`config.mk`:
```
export PLATFORM = ihp-sg13g2
export DESIGN_NAME = sdram_arbiter
export DESIGN_NICKNAME = d
export VERILOG_FILES = /design/src/rtl/sdram_pkg.sv /design/src/rtl/sdram_arbiter.sv
export SDC_FILE = /design/constraint.sdc
export NUM_CORES = 1
export LEC_CHECK = 0
export BUFFER_PORTS_ARGS = -buffer_cell sg13g2_buf_2
export CAP_MARGIN = 20
export CORE_AREA = 18 18 91 94
export CTS_CLUSTER_SIZE = 5
export DETAILED_ROUTE_END_ITERATION = 12
export DIE_AREA = 0 0 109 112
export PLACE_DENSITY = 0.78
export SYNTH_ARGS = -nofsm -noshare
export SYNTH_HDL_FRONTEND = slang
export SYNTH_SLANG_ARGS = --single-unit
```
`constraint.sdc`:
```
create_clock -name clk -period 1.15 [get_ports clk]
set_clock_uncertainty 0.15 [all_clocks]
set_input_delay 0.23 -clock clk [delete_from_list [all_inputs] [get_ports clk]]
set_output_delay 0.23 -clock clk [all_outputs]
set_load 0.05 [all_outputs]
```
`src/rtl/sdram_pkg.sv`:
```
// Shared SDRAM command encodings, arbiter state encodings and default widths.
package sdram_pkg;

    localparam int ADDR_W_DEF = 13;
    localparam int BANK_W_DEF = 2;
    localparam int DQ_W_DEF   = 16;

    // {cs_n, ras_n, cas_n, we_n}
    localparam logic [3:0] CMD_NOP  = 4'b0111;
    localparam logic [3:0] CMD_PRE  = 4'b0010;
    localparam logic [3:0] CMD_AREF = 4'b0001;
    localparam logic [3:0] CMD_ACT  = 4'b0011;
    localparam logic [3:0] CMD_WR   = 4'b0100;
    localparam logic [3:0] CMD_RD   = 4'b0101;

    typedef enum logic [4:0] {
        ST_INIT  = 5'b00001,
        ST_ARBIT = 5'b00010,
        ST_AREF  = 5'b00100,
        ST_WRITE = 5'b01000,
        ST_READ  = 5'b10000
    } state_t;

    typedef enum logic {
        GNT_WR = 1'b0,
        GNT_RD = 1'b1
    } gnt_t;

endpackage

```
`src/rtl/sdram_arbiter.sv`:
```
// SDRAM bus arbiter: grants init / refresh / write / read one at a time and
// muxes the granted source onto the SDRAM pins.
module sdram_arbiter
    import sdram_pkg::*;
#(
    parameter int ADDR_W = ADDR_W_DEF,
    parameter int BANK_W = BANK_W_DEF,
    parameter int DQ_W   = DQ_W_DEF,
    parameter bit RR_EN  = 1'b1
) (
    input  logic              clk,
    input  logic              rst_n,
    input  logic              init_end,
    input  logic [3:0]        init_cmd,
    input  logic [ADDR_W-1:0] init_addr,
    input  logic              aref_req,
    input  logic [3:0]        aref_cmd,
    input  logic [ADDR_W-1:0] aref_addr,
    input  logic              flag_aref_end,
    input  logic              wr_req,
    input  logic [3:0]        wr_cmd,
    input  logic [ADDR_W-1:0] wr_addr,
    input  logic [BANK_W-1:0] wr_bank,
    input  logic [DQ_W-1:0]   wr_data,
    input  logic              flag_wr_end,
    input  logic              wr_flag_aref,
    input  logic              rd_req,
    input  logic [3:0]        rd_cmd,
    input  logic [ADDR_W-1:0] rd_addr,
    input  logic [BANK_W-1:0] rd_bank,
    input  logic              flag_rd_end,
    input  logic              rd_flag_aref,
    output logic              aref_en,
    output logic              wr_en,
    output logic              rd_en,
    output logic              sdram_cke,
    output logic              sdram_cs_n,
    output logic              sdram_ras_n,
    output logic              sdram_cas_n,
    output logic              sdram_we_n,
    output logic [BANK_W-1:0] sdram_bank,
    output logic [ADDR_W-1:0] sdram_addr,
    output logic [DQ_W-1:0]   sdram_dq_o,
    output logic              sdram_dq_oe
);

    state_t state;
    gnt_t   last_gnt;
    logic   pick_rd;
    logic [3:0] cmd;

    // On a wr/rd tie, round-robin gives the turn to whoever did not go last.
    assign pick_rd = RR_EN && (last_gnt == GNT_WR);

    // Grant FSM; every grant returns through ARBIT, so grants are never back-to-back.
    always_ff @(posedge clk) begin
        if (!rst_n) begin
            state    <= ST_INIT;
            last_gnt <= GNT_RD;
        end else begin
            unique case (state)
                ST_INIT: begin
                    if (init_end) state <= ST_ARBIT;
                end
                ST_ARBIT: begin
                    if (aref_req) begin
                        state <= ST_AREF;
                    end else if (wr_req && rd_req) begin
                        if (pick_rd) begin
                            state    <= ST_READ;
                            last_gnt <= GNT_RD;
                        end else begin
                            state    <= ST_WRITE;
                            last_gnt <= GNT_WR;
                        end
                    end else if (wr_req) begin
                        state    <= ST_WRITE;
                        last_gnt <= GNT_WR;
                    end else if (rd_req) begin
                        state    <= ST_READ;
                        last_gnt <= GNT_RD;
                    end
                end
                ST_AREF: begin
                    if (flag_aref_end) state <= ST_ARBIT;
                end
                ST_WRITE: begin
                    if (flag_wr_end || wr_flag_aref) state <= ST_ARBIT;
                end
                ST_READ: begin
                    if (flag_rd_end || rd_flag_aref) state <= ST_ARBIT;
                end
                default: state <= ST_INIT;
            endcase
        end
    end

    // Grant levels decode straight from the state register.
    assign aref_en   = (state == ST_AREF);
    assign wr_en     = (state == ST_WRITE);
    assign rd_en     = (state == ST_READ);
    assign sdram_cke = 1'b1;

    // Bus mux from the state register; sources are already registered upstream.
    always_comb begin
        cmd        = CMD_NOP;
        sdram_addr = '0;
        sdram_bank = '0;
        unique case (state)
            ST_INIT: begin
                cmd        = init_cmd;
                sdram_addr = init_addr;
            end
            ST_AREF: begin
                cmd        = aref_cmd;
                sdram_addr = aref_addr;
            end
            ST_WRITE: begin
                cmd        = wr_cmd;
                sdram_addr = wr_addr;
                sdram_bank = wr_bank;
            end
            ST_READ: begin
                cmd        = rd_cmd;
                sdram_addr = rd_addr;
                sdram_bank = rd_bank;
            end
            default: begin
                cmd        = CMD_NOP;
                sdram_addr = '0;
                sdram_bank = '0;
            end
        endcase
    end

    assign {sdram_cs_n, sdram_ras_n, sdram_cas_n, sdram_we_n} = cmd;

    // DQ is driven only while the write block owns the bus.
    assign sdram_dq_oe = (state == ST_WRITE);
    assign sdram_dq_o  = sdram_dq_oe ? wr_data : '0;

endmodule

```
# After elaboration in Yosys (flattened, before gate mapping)
# Index checks and enable logic that the tools add are counted.
[op_classes]
bitwise = 1
muxes = 18
n_eq_ne = 10
n_reduce_logical = 6
[op_table]
columns = ["cell", "count"]
rows = [
  ["$pmux 13 s4", 1],
  ["$mux 5", 9],
  ["$pmux 5 s5", 1],
  ["$mux 16", 1],
  ["$pmux 4 s4", 1],
  ["$eq 5x1->1 const B", 1],
  ["$eq 5x2->1 const B", 1],
  ["$eq 5x3->1 const B", 1],
  ["$eq 5x4->1 const B", 1],
  ["$eq 5x5->1 const B", 1],
  ["$ne 5x5->1 const B", 1],
  ["$reduce_and 5->1", 1],
  ["$mux 1", 4],
  ["$ne 2x1->1 const B", 2],
  ["$ne 2x2->1 const B", 2],
  ["$pmux 2 s2", 1],
  ["$reduce_and 3->1", 1],
  ["$reduce_bool 3->1", 1],
  ["$logic_or 1x1->1", 2],
  ["$logic_and 1x1->1", 1],
  ["$not 1->1", 1],
]
[word_totals]
out_inout_bits = 40
register_bits = 6
in_bits = 99

# Depth between registers and ports, before layout
# Gate-level depths: netlist of run 1.
[depth]
word_depth = 5
mapped_depth = 6

# Worst setup path before layout of run 1
# OpenSTA, ideal clock, no wires.
[synth_path]
kind = "reg2out"
from = "register state[1]"
to = "output port sdram_ras_n"
path_stages_with_launch = 7
t_arrival_ps = 1088
required_time_ps = 770
setup_slack_ps = -318
cell_sequence = "dfrbpq_1 -> nor3_1 -> and2_1 -> buf_2 -> buf_8 -> a21o_1 -> nand3_1"
[synth_between]
elab_chain_cells = 2
elab_cells_between_ends = 5
classes_between = "eq/ne (4); mux (1)"
[synth_lines]
columns = ["element", "line", "source"]
rows = [
  ["start: declaration", "sdram_arbiter.sv:47", "state_t state;"],
  ["start signal: assignment", "sdram_arbiter.sv:58", "state <= ST_INIT;"],
  ["start signal: assignment", "sdram_arbiter.sv:63", "if (init_end) state <= ST_ARBIT;"],
  ["start signal: assignment", "sdram_arbiter.sv:67", "state <= ST_AREF;"],
  ["$eq 5x5->1, or another cell as far along", "sdram_arbiter.sv:109", "unique case (state)"],
  ["$pmux 4 s4 *", "sdram_arbiter.sv:109", ""],
  ["end: declaration", "sdram_arbiter.sv:38", "output logic sdram_ras_n,"],
]
# Mark *: on every way between the ends. The rest lies on a longest branch, timed or not.

# Worst setup path after layout of run 1
[layout_path]
from = "register state[3]"
to = "output port sdram_cas_n"
[layout_between]
elab_chain_cells = 2
elab_cells_between_ends = 5
classes_between = "eq/ne (4); mux (1)"
[layout_lines]
columns = ["element", "line", "source"]
rows = [
  ["$eq 5x5->1, or another cell as far along", "sdram_arbiter.sv:109", ""],
  ["$pmux 4 s4 *", "sdram_arbiter.sv:109", ""],
  ["end: declaration", "sdram_arbiter.sv:39", "output logic sdram_cas_n,"],
]
# Marked as above.

==> impl_metrics.toml, run 1 <==
[worst_setup_path]
worstPathCellList = "nor2b_2 > and2_2 > buf_8 > a21o_1 > nand3_1 > buf_8"
crit_path_max_fanout = 5
rr_endpoint = "state[1]"
criticalPathCategory = "reg2out"
worst-path-buf-inv = 2
rrSetupSlack_ns = 0
cp-start-kind = "flip-flop"
cp-end-kind = "primary output"
slowest_delay_ns = 0.21
crit_family = "simple AND/OR/NAND/NOR gates"
critPathArrivalTime_ns = 1.08
critical-path-slowest-cell = "dfrbpq_2"
rr_worst_depth = 7
r2r_start = "state[0]"
crit_required_ns = 0.77
path_common_cell = "buf_8"

[global_route]
grt_max_degree = 9
grt_pass1_vias = 1780
antenna_found_initial = 0
track_usage_pct = 10.11
grt_first_pass_wirelength_um = 13350
grt_remaining_overflow = 0

[min_path]
hp-start = "rst_n"
hp-class = "in2reg"
min_path_cells = 2
hold_path_end = "last_gnt"

[clock_tree]
clkSinkCount = 6
clkTransAtPathRegs_ns = 0.03
numCtsBuffers = 3
clk_latency_ns = 0.17
cts_hold_buffers = 0
tritoncts = "done"
ctsHtreeMaxLevel = 1
cts-root-buf = "buf_4"
clockBufferDepth = 2

[timing]
setup_viol = 39
drv_fanout = 0
rsz0062_at_grt = "true"
holdWs_ns = 0.05100
slew_viol_final = 0
timing.final.crit_share_pct = 127.1
hold_violations = 0
maxSlewHeadroom_pct = 93.49
fin_ws_ns = -0.3112
max_clock_freq_mhz = 684.4
worstMarginPinSlew_ns = 0.1632
min_period_ns = 1.461

[final_layout]
n_fill_cell = 201
fin_util_pct = 80.93
drive_gt1_share_pct = 66.87
nets = 424
area_growth_pct = 162.7
final_cell_count_no_fill = 323
diodes = 0

[floorplan]
die_w_um = 109
ios = 139
fp-row-count = 19
initial_utilization_pct = 30.81
die_h_um = 112
tap_cells = 0
core_area_mm2 = 0.005206
fp.dieArea_mm2 = 0.01221

[pwr]
swShare_pct = 39.67
pwr-share-seq_pct = 19.9
p_switching_mw = 0.6292
power_density_mw_per_mm2 = 376.5
irDropWorstVdd_uv = 7919
p_int_mw = 0.9569
p_leak_nw = 129.4
clockPowerShare_pct = 9.9
combPwrFrac_pct = 70.1

[route]
drt_iter0_drc = 110
vias = 1726
drt_pass1_iterations = 4
ant_nets = 0
vias_per_cell = 5.344
drc = 0
totalWireLength_um = 9260
avgRoutedWirePerCell_um = 28.67

[synth]
synthDominantCellAreaShare_pct = 24.37
synth.area.top_cells = "a22oi_1 (24%), dfrbpq_1 (18%), and2_1 (11%)"
yosysSeqAreaShare_pct = 18.34
ys_warn_count = 1
post-synth-top-area-cell = "a22oi_1"
ys_seq_elements = 6
syn_area_mm2 = 0.001604
syn-instance-count = 139
avgSynthCellArea_um2 = 11.54
synth.distinct_cells = 24

[place]
dp_hpwl_um = 6946
place_congestion = 0.6100
place_inst = 306
io_buffers = 137
pre_cts_ws_ns = -0.2015

[outcome]
violations = "negative setup slack"
status = "finished with violations"

[flow_run]
drv_cap = 0
[layout make-up]
| class | count | area, um2 | area share (%) |
|---|---|---|---|
| flip-flops and latches | 6 | 303.0 | 7.192 |
| inverters | 5 | 30.84 | 0.7321 |
| multi-input cells | 115 | 1243 | 29.50 |
| clock buffers | 3 | 43.55 | 1.034 |
| repair buffers | 187 | 2542 | 60.34 |
| tie cells | 7 | 50.80 | 1.206 |
[registers in the layout (all words and copies together), names as in the netlist]
register	cells
state	5
last_gnt	1
[logic make-up (layout without fill, tap and decap cells)]
family,after synthesis,after routing,synth area share [%]
other,1,7,0.4529
AOI/OAI and AO/OA,47,47,31.39
buffers and inverters,17,195,11.77
DFF,6,6,18.34
and+or+nand+nor,68,68,38.04
[timing repair]
| action | 4_1_cts | 5_1_grt |
|---|---|---|
| resized for setup | 91 | 16 |
| endpoints found under the setup margin | 39 | 45 |
| setup buffers | 11 | 4 |
| cloned | 0 | 0 |
| endpoints found under the hold margin | 0 | 0 |
| pin swaps | 13 | 18 |
[per-layer routing]
layer / wire (um) / GRT usage [%] / vias to the layer above
Metal1: - / - / 878
Metal2: 4910 / 26.07 / 806
Metal3: 4189 / 15.88 / 39
Metal4: 150 / 0 / 3
Metal5: 9 / 0 / -
[power groups by stage]
stage               Combinational [mW]  Clock [mW]  Sequential (mW)
detailed placement               0.824           0            0.317
finish                            1.11       0.158            0.316
global placement                 0.812           0            0.316
global route                      1.16       0.171            0.317
CTS                               1.08       0.154            0.315
floorplan                        0.471           0            0.320
[cell usage in the layout, fill, tap and decap left out, types with 2 or more instances in the layout]
master      n
a21o_1      2
a21oi_1     4
a22oi_1    36
and2_2     19
buf_1      26
buf_16      5
buf_2     107
buf_4       3
buf_8      49
dfrbpq_2    5
inv_1       3
inv_2       2
nand2_2    15
nand2b_1    2
nand3_1     9
nand3b_1    2
nor2_1      4
nor2_2      2
nor2b_2     3
nor3_1      3
nor3_2      2
o21ai_1     3
tiehi       7
[how the worst max path moves through the flow]
stage | cells after the start | start | end | slack, ns
after detailed placement | 6 | state[4] | sdram_addr[0] | -0.20
after floorplan | 6 | state[0] | sdram_cas_n | -0.24
after global placement | 6 | state[4] | sdram_addr[12] | -0.19
final | 6 | state[3] | sdram_cas_n | -0.31
after CTS | 8 | state[0] | sdram_we_n | -0.32
after global routing | 7 | state[3] | sdram_ras_n | -0.39
[cell usage after synthesis]
cell / count
nor2b_1: 3
dfrbpq_1: 6
a21o_1: 2
inv_1: 5
a221oi_1: 1
buf_8: 4
nand2b_1: 2
nand3b_1: 2
tiehi: 1
nor3_1: 5
buf_1: 3
nand4_1: 1
nor2_1: 6
nand2b_2: 1
buf_2: 5
nor4_2: 1
nand2_1: 16
o21ai_1: 3
and2_1: 20
nand3_1: 9
a22oi_1: 36
and4_1: 1
a21oi_1: 5
or2_1: 1
[stage by stage]
step | power (mW) | TNS (ns) | area (um2)
3_5_place_dp | 1.141 | -4.848 | 3268
2_1_floorplan | 0.7903 | -4.563 | 1764
6_report | 1.586 | -9.675 | 4213
5_1_grt | 1.651 | -12.29 | 4213
3_3_place_gp | 1.128 | -4.458 | 3268
4_1_cts | 1.548 | -9.987 | 4090
Note: power is estimated with default switching activity, not from simulation.
==> run 2, diff against run 1 <==
--- a/config.mk
+++ b/config.mk
@@ -7,11 +7,13 @@
 export LEC_CHECK = 0
 export BUFFER_PORTS_ARGS = -buffer_cell sg13g2_buf_2
 export CAP_MARGIN = 20
-export CORE_AREA = 18 18 91 94
+export CELL_PAD_IN_SITES_DETAIL_PLACEMENT = 0
+export CELL_PAD_IN_SITES_GLOBAL_PLACEMENT = 1
+export CORE_AREA = 18 18 111 114
 export CTS_CLUSTER_SIZE = 5
 export DETAILED_ROUTE_END_ITERATION = 12
-export DIE_AREA = 0 0 109 112
-export PLACE_DENSITY = 0.78
+export DIE_AREA = 0 0 129 132
+export PLACE_DENSITY_LB_ADDON = 0.1
 export SYNTH_ARGS = -nofsm -noshare
 export SYNTH_HDL_FRONTEND = slang
 export SYNTH_SLANG_ARGS = --single-unit
==> run 2 against run 1 <==
The run still ends with negative setup slack unresolved. Sequential power hardly changed. First-iteration DRC count down 21%. Clock power decreased by 3%. Routed wire length is 6.4% lower. Power is 7.7% lower. Register-to-register slack about the same. Combinational power is 10% lower. Maximum frequency fell by 1.8%. Utilization decreased by 35 points. Via count decreased by 6.8%. Global-route usage down 3.7 points. Critical path type unchanged. Critical endpoint is now sdram_we_n. Highest routed layer is now Metal4.
==> impl_metrics.toml, run 2 (synthesis gave the netlist of run 1 again) <==
[place]
place_congestion = 0.4518
pre_cts_ws_ns = -0.1813
io_buffers = 137
place_inst = 309
dp_hpwl_um = 7331

[worst_setup_path]
worst-path-buf-inv = 3
cp-start-kind = "flip-flop"
r2r_start = "state[4]"
crit_required_ns = 0.77
crit_family = "buffers and inverters"
critical-path-slowest-cell = "dfrbpq_2"
rrSetupSlack_ns = 0
critPathArrivalTime_ns = 1.11
criticalPathCategory = "reg2out"
cp.depth = 7
path_common_cell = "buf_2"
slowest_delay_ns = 0.20
crit_path_max_fanout = 5
rr_worst_depth = 7
cp-end-kind = "primary output"
worstPathCellList = "buf_2 > nor2b_1 > and2_2 > buf_2 > a22oi_1 > nand3_1 > buf_8"
timing.critical_path.from = "state[3]"

[min_path]
hp-start = "rst_n"
hp-class = "in2reg"
min_path_cells = 2

[timing]
max_clock_freq_mhz = 672.2
holdWs_ns = 0.05104
min_period_ns = 1.488
rsz0062_at_grt = "true"
setup_tns_ns = -10.15
maxSlewHeadroom_pct = 94.07
hold_violations = 0
setup_viol = 39
timing.final.crit_share_pct = 129.4
slew_viol_final = 0
fin_ws_ns = -0.3376
drv_fanout = 0
worstMarginPinSlew_ns = 0.1488

[clock_tree]
clkSinkCount = 6
clkTransAtPathRegs_ns = 0.04
clk_latency_ns = 0.16
clockBufferDepth = 2
numCtsBuffers = 3
cts-root-buf = "buf_4"
ctsHtreeMaxLevel = 1
tritoncts = "done"

[floorplan]
ios = 139
core_area_mm2 = 0.008754
initial_utilization_pct = 18.32
tap_cells = 0
die_h_um = 132
fp-row-count = 25
die_w_um = 129
fp.dieArea_mm2 = 0.01703

[final_layout]
largest_reg_flops = 5
diodes = 0
final_cell_count_no_fill = 321
reg.largest.list = "state: 5 flops, last_gnt: 1 flops"
final_common_cell = "buf_2"
drive_gt1_share_pct = 65.73
final_cell_mix = "buf_2 (109), a22oi_1 (36), buf_8 (30), buf_1 (24), buf_4 (20)"
area_growth_pct = 148.9
regMostFlops = "state"
nets = 422

[route]
drt_iter0_drc = 87
drt_pass1_iterations = 4
vias = 1609
ant_nets = 0
totalWireLength_um = 8671
avgRoutedWirePerCell_um = 27.01
vias_per_cell = 5.012
drc = 0

[global_route]
antenna_found_initial = 0
grt_remaining_overflow = 0
grt_first_pass_wirelength_um = 12060
grt_max_degree = 9
track_usage_pct = 6.390
grt_pass1_vias = 1716

[pwr]
p_switching_mw = 0.5918
p_leak_nw = 338.5
swShare_pct = 40.42
clockPowerShare_pct = 10.5
combPwrFrac_pct = 68.1
irDropWorstVdd_uv = 7013
power_density_mw_per_mm2 = 366.8
fin_total_pwr_mw = 1.464
p_int_mw = 0.8718
pwr-share-seq_pct = 21.4

[outcome]
status = "finished with violations"
violations = "negative setup slack"

[flow_run]
drv_cap = 0
[run 2: changes by cell type in the layout (fill, tap and decap cells not counted), sizes merged]
cell,change
buf,-2
[run 2: path summary, 6_finish.rpt]
path | to
max reg2reg | state[1]
min reg2reg | last_gnt
min | last_gnt
max | sdram_we_n
[run 2: cell type report]
cell class	instances	area [um2]
Multi-Input combinational cell	115	1221
Sequential cell	6	301.2
Inverter	5	30.84
Fill cell	582	4763
Tie cell	7	50.80
Clock buffer	3	43.55
Timing Repair Buffer	185	2344
[run 2: timing repair]
action,CTS,global route
hold buffers,0,0
setup buffers,6,6
resized for setup,78,13
pin swaps,2,11
setup endpoints to repair,40,44
[run 2: per-stage QoR]
stage	util, %	instance area, um2
global route	45.60	3992
detailed placement	36.99	3239
finish	45.60	3992
floorplan	-	1764
global placement	36.99	3239
CTS	44.85	3926
[run 2: power groups by stage]
stage	combinational, mW	sequential [mW]	clock [mW]
floorplan	0.471	0.320	0
global placement	0.827	0.318	0
detailed placement	0.827	0.317	0
CTS	0.957	0.313	0.158
global route	1.06	0.315	0.166
finish	0.997	0.313	0.154
[run 2: metal layers]
metal   share of wire (%)  routed length, um  vias to the layer above  track usage [%]
Metal1                  -                  -                      872                -
Metal2                 59               5125                      722            17.76
Metal3                 40               3472                       15            8.722
Metal4               0.84                 73                        0                0
Metal5                  0                  0                        -                0
==> run 3, diff against run 2 <==
--- a/config.mk
+++ b/config.mk
@@ -14,6 +14,7 @@
 export DETAILED_ROUTE_END_ITERATION = 12
 export DIE_AREA = 0 0 129 132
 export PLACE_DENSITY_LB_ADDON = 0.1
+export REMOVE_ABC_BUFFERS = 1
 export SYNTH_ARGS = -nofsm -noshare
 export SYNTH_HDL_FRONTEND = slang
 export SYNTH_SLANG_ARGS = --single-unit
==> run 3 against run 2 <==
Sequential cell count stayed put. Count of clock-buffer cells in the layout stayed put. Largest power group unchanged. The flow still finishes with violations (negative setup slack). Clock power shrank 3%.
==> impl_metrics.toml, run 3 (synthesis gave the netlist of run 1 again) <==
[floorplan]
die_h_um = 132
die_w_um = 129
core_area_mm2 = 0.008754
initial_utilization_pct = 18.32
ios = 139
fp.dieArea_mm2 = 0.01703
tap_cells = 0
fp-row-count = 25

[route]
ant_nets = 0
drt_iter0_drc = 105
drc = 0
totalWireLength_um = 8849
drt_pass1_iterations = 4
route.layer.metal2.wl_um = 5085
vias = 1697
wl_metal4_um = 116
vias_per_cell = 5.142
wl_metal3_um = 3647
avgRoutedWirePerCell_um = 26.82

[timing]
worstMarginPinSlew_ns = 0.1532
maxSlewHeadroom_pct = 93.89
rsz0062_at_grt = "true"
setup_viol = 42
min_period_ns = 1.525
slew_viol_final = 0
holdWs_ns = 0.05130
drv_fanout = 0
hold_violations = 0
fin_ws_ns = -0.3748
timing.final.crit_share_pct = 132.6
max_clock_freq_mhz = 655.8

[worst_setup_path]
crit_required_ns = 0.77
cp.depth = 7
criticalPathCategory = "reg2out"
crit_path_max_fanout = 4
critical-path-slowest-cell = "dfrbpq_2"
rr_worst_depth = 10
cp-start-kind = "flip-flop"
worstPathCellList = "buf_1 > nor3_2 > and2_2 > buf_8 > a21o_1 > nand3_1 > buf_8"
worst-path-buf-inv = 3
cp-end-kind = "primary output"
crit_family = "simple AND/OR/NAND/NOR gates"
critPathArrivalTime_ns = 1.14
path_common_cell = "buf_8"
slowest_delay_ns = 0.18

[place]
io_buffers = 137
place_congestion = 0.4892
placed_area_mm2 = 0.003173
dp_hpwl_um = 7388
place_inst = 307
pre_cts_ws_ns = -0.2442

[final_layout]
drive_gt1_share_pct = 55.45
regMostFlops = "state"
nets = 431
fin_util_pct = 47.42
final_cell_mix = "buf_2 (103), buf_8 (51), a22oi_1 (36), buf_1 (34), and2_1 (17)"
largest_reg_flops = 5
final_cell_count_no_fill = 330
final_cell_area_mm2 = 0.004151
final_common_cell = "buf_2"
diodes = 0
reg.largest.list = "state: 5 flops, last_gnt: 1 flops"
area_growth_pct = 158.8

[global_route]
grt_first_pass_wirelength_um = 12390
grt_remaining_overflow = 0
grt_max_degree = 9
grt_pass1_vias = 1659
antenna_found_initial = 0
track_usage_pct = 6.565

[min_path]
hp-class = "in2reg"
min_path_cells = 2

[pwr]
power_density_mw_per_mm2 = 369.2
irDropWorstVdd_uv = 10640
p_leak_nw = 337.5

[outcome]
violations = "negative setup slack"
status = "finished with violations"

[clock_tree]
clkTransAtPathRegs_ns = 0.03
clockBufferDepth = 2
tritoncts = "done"
clkSinkCount = 6
clk_latency_ns = 0.16
numCtsBuffers = 3
cts_hold_buffers = 0
ctsHtreeMaxLevel = 1
cts-root-buf = "buf_4"

[flow_run]
drv_cap = 0
-- run 3: cell count changes in the layout (fill, tap and decap cells not counted), moves of 2 or more --
| cell | before | now |
|---|---|---|
| buf_8 | 30 | 51 |
| and2_1 | 1 | 17 |
| and2_2 | 19 | 3 |
| buf_4 | 20 | 6 |
| nand2_1 | 2 | 14 |
| nand2_2 | 14 | 2 |
| buf_1 | 24 | 34 |
| buf_2 | 109 | 103 |
| buf_16 | 5 | 3 |
-- run 3: power by group --
group | total, mW | switching [mW] | internal, mW
sequential | 0.315 | 0.0122 | 0.302
clock | 0.150 | 0.0546 | 0.0951
combinational | 1.07 | 0.527 | 0.541
-- run 3: cell type report --
type,instances,area [um2]
fill,545,4603
timing repair buffer,194,2564
multi-input combinational,115,1163
sequential,6,301.2
tie,7,50.80
clock buffer,3,43.55
inverter,5,29.03
-- run 3: metrics by stage --
step	setup TNS [ns]	total power, mW
finish	-12.83	1.533
detailed placement	-7.425	1.124
global placement	-6.559	1.130
CTS	-11.42	1.525
floorplan	-26.59	0.7356
global route	-16.06	1.608
-- run 3: worst paths after layout --
path	startpoint	to	slack [ns]
setup reg to reg	state[2]	state[4]	-0.14
setup / recovery	state[2]	sdram_cas_n	-0.37
hold / removal	rst_n	last_gnt	0.05
hold reg to reg	last_gnt	last_gnt	0.18
-- run 3: repair_timing --
action,in CTS,in global routing
setup buffers,19,7
setup endpoints to repair,40,43
pin swaps,37,4
gates resized for setup,105,10
-- run 3: metal layers --
metal	global-route usage [%]	part of all wire (%)	vias to the layer above
Metal4	0	1.3	0
Metal2	17.85	57	779
Metal3	9.280	41	26
Metal1	-	-	892
Metal5	0	0	-
-- run 3: worst reg2reg max path: stages (launching register included) --
cell      delay [ns]
dfrbpq_2        0.18
buf_1           0.08
nor3_2          0.12
buf_1           0.09
buf_1           0.06
buf_1           0.06
buf_1           0.06
buf_1           0.06
nand3_1         0.12
buf_1           0.11
a21oi_1         0.06
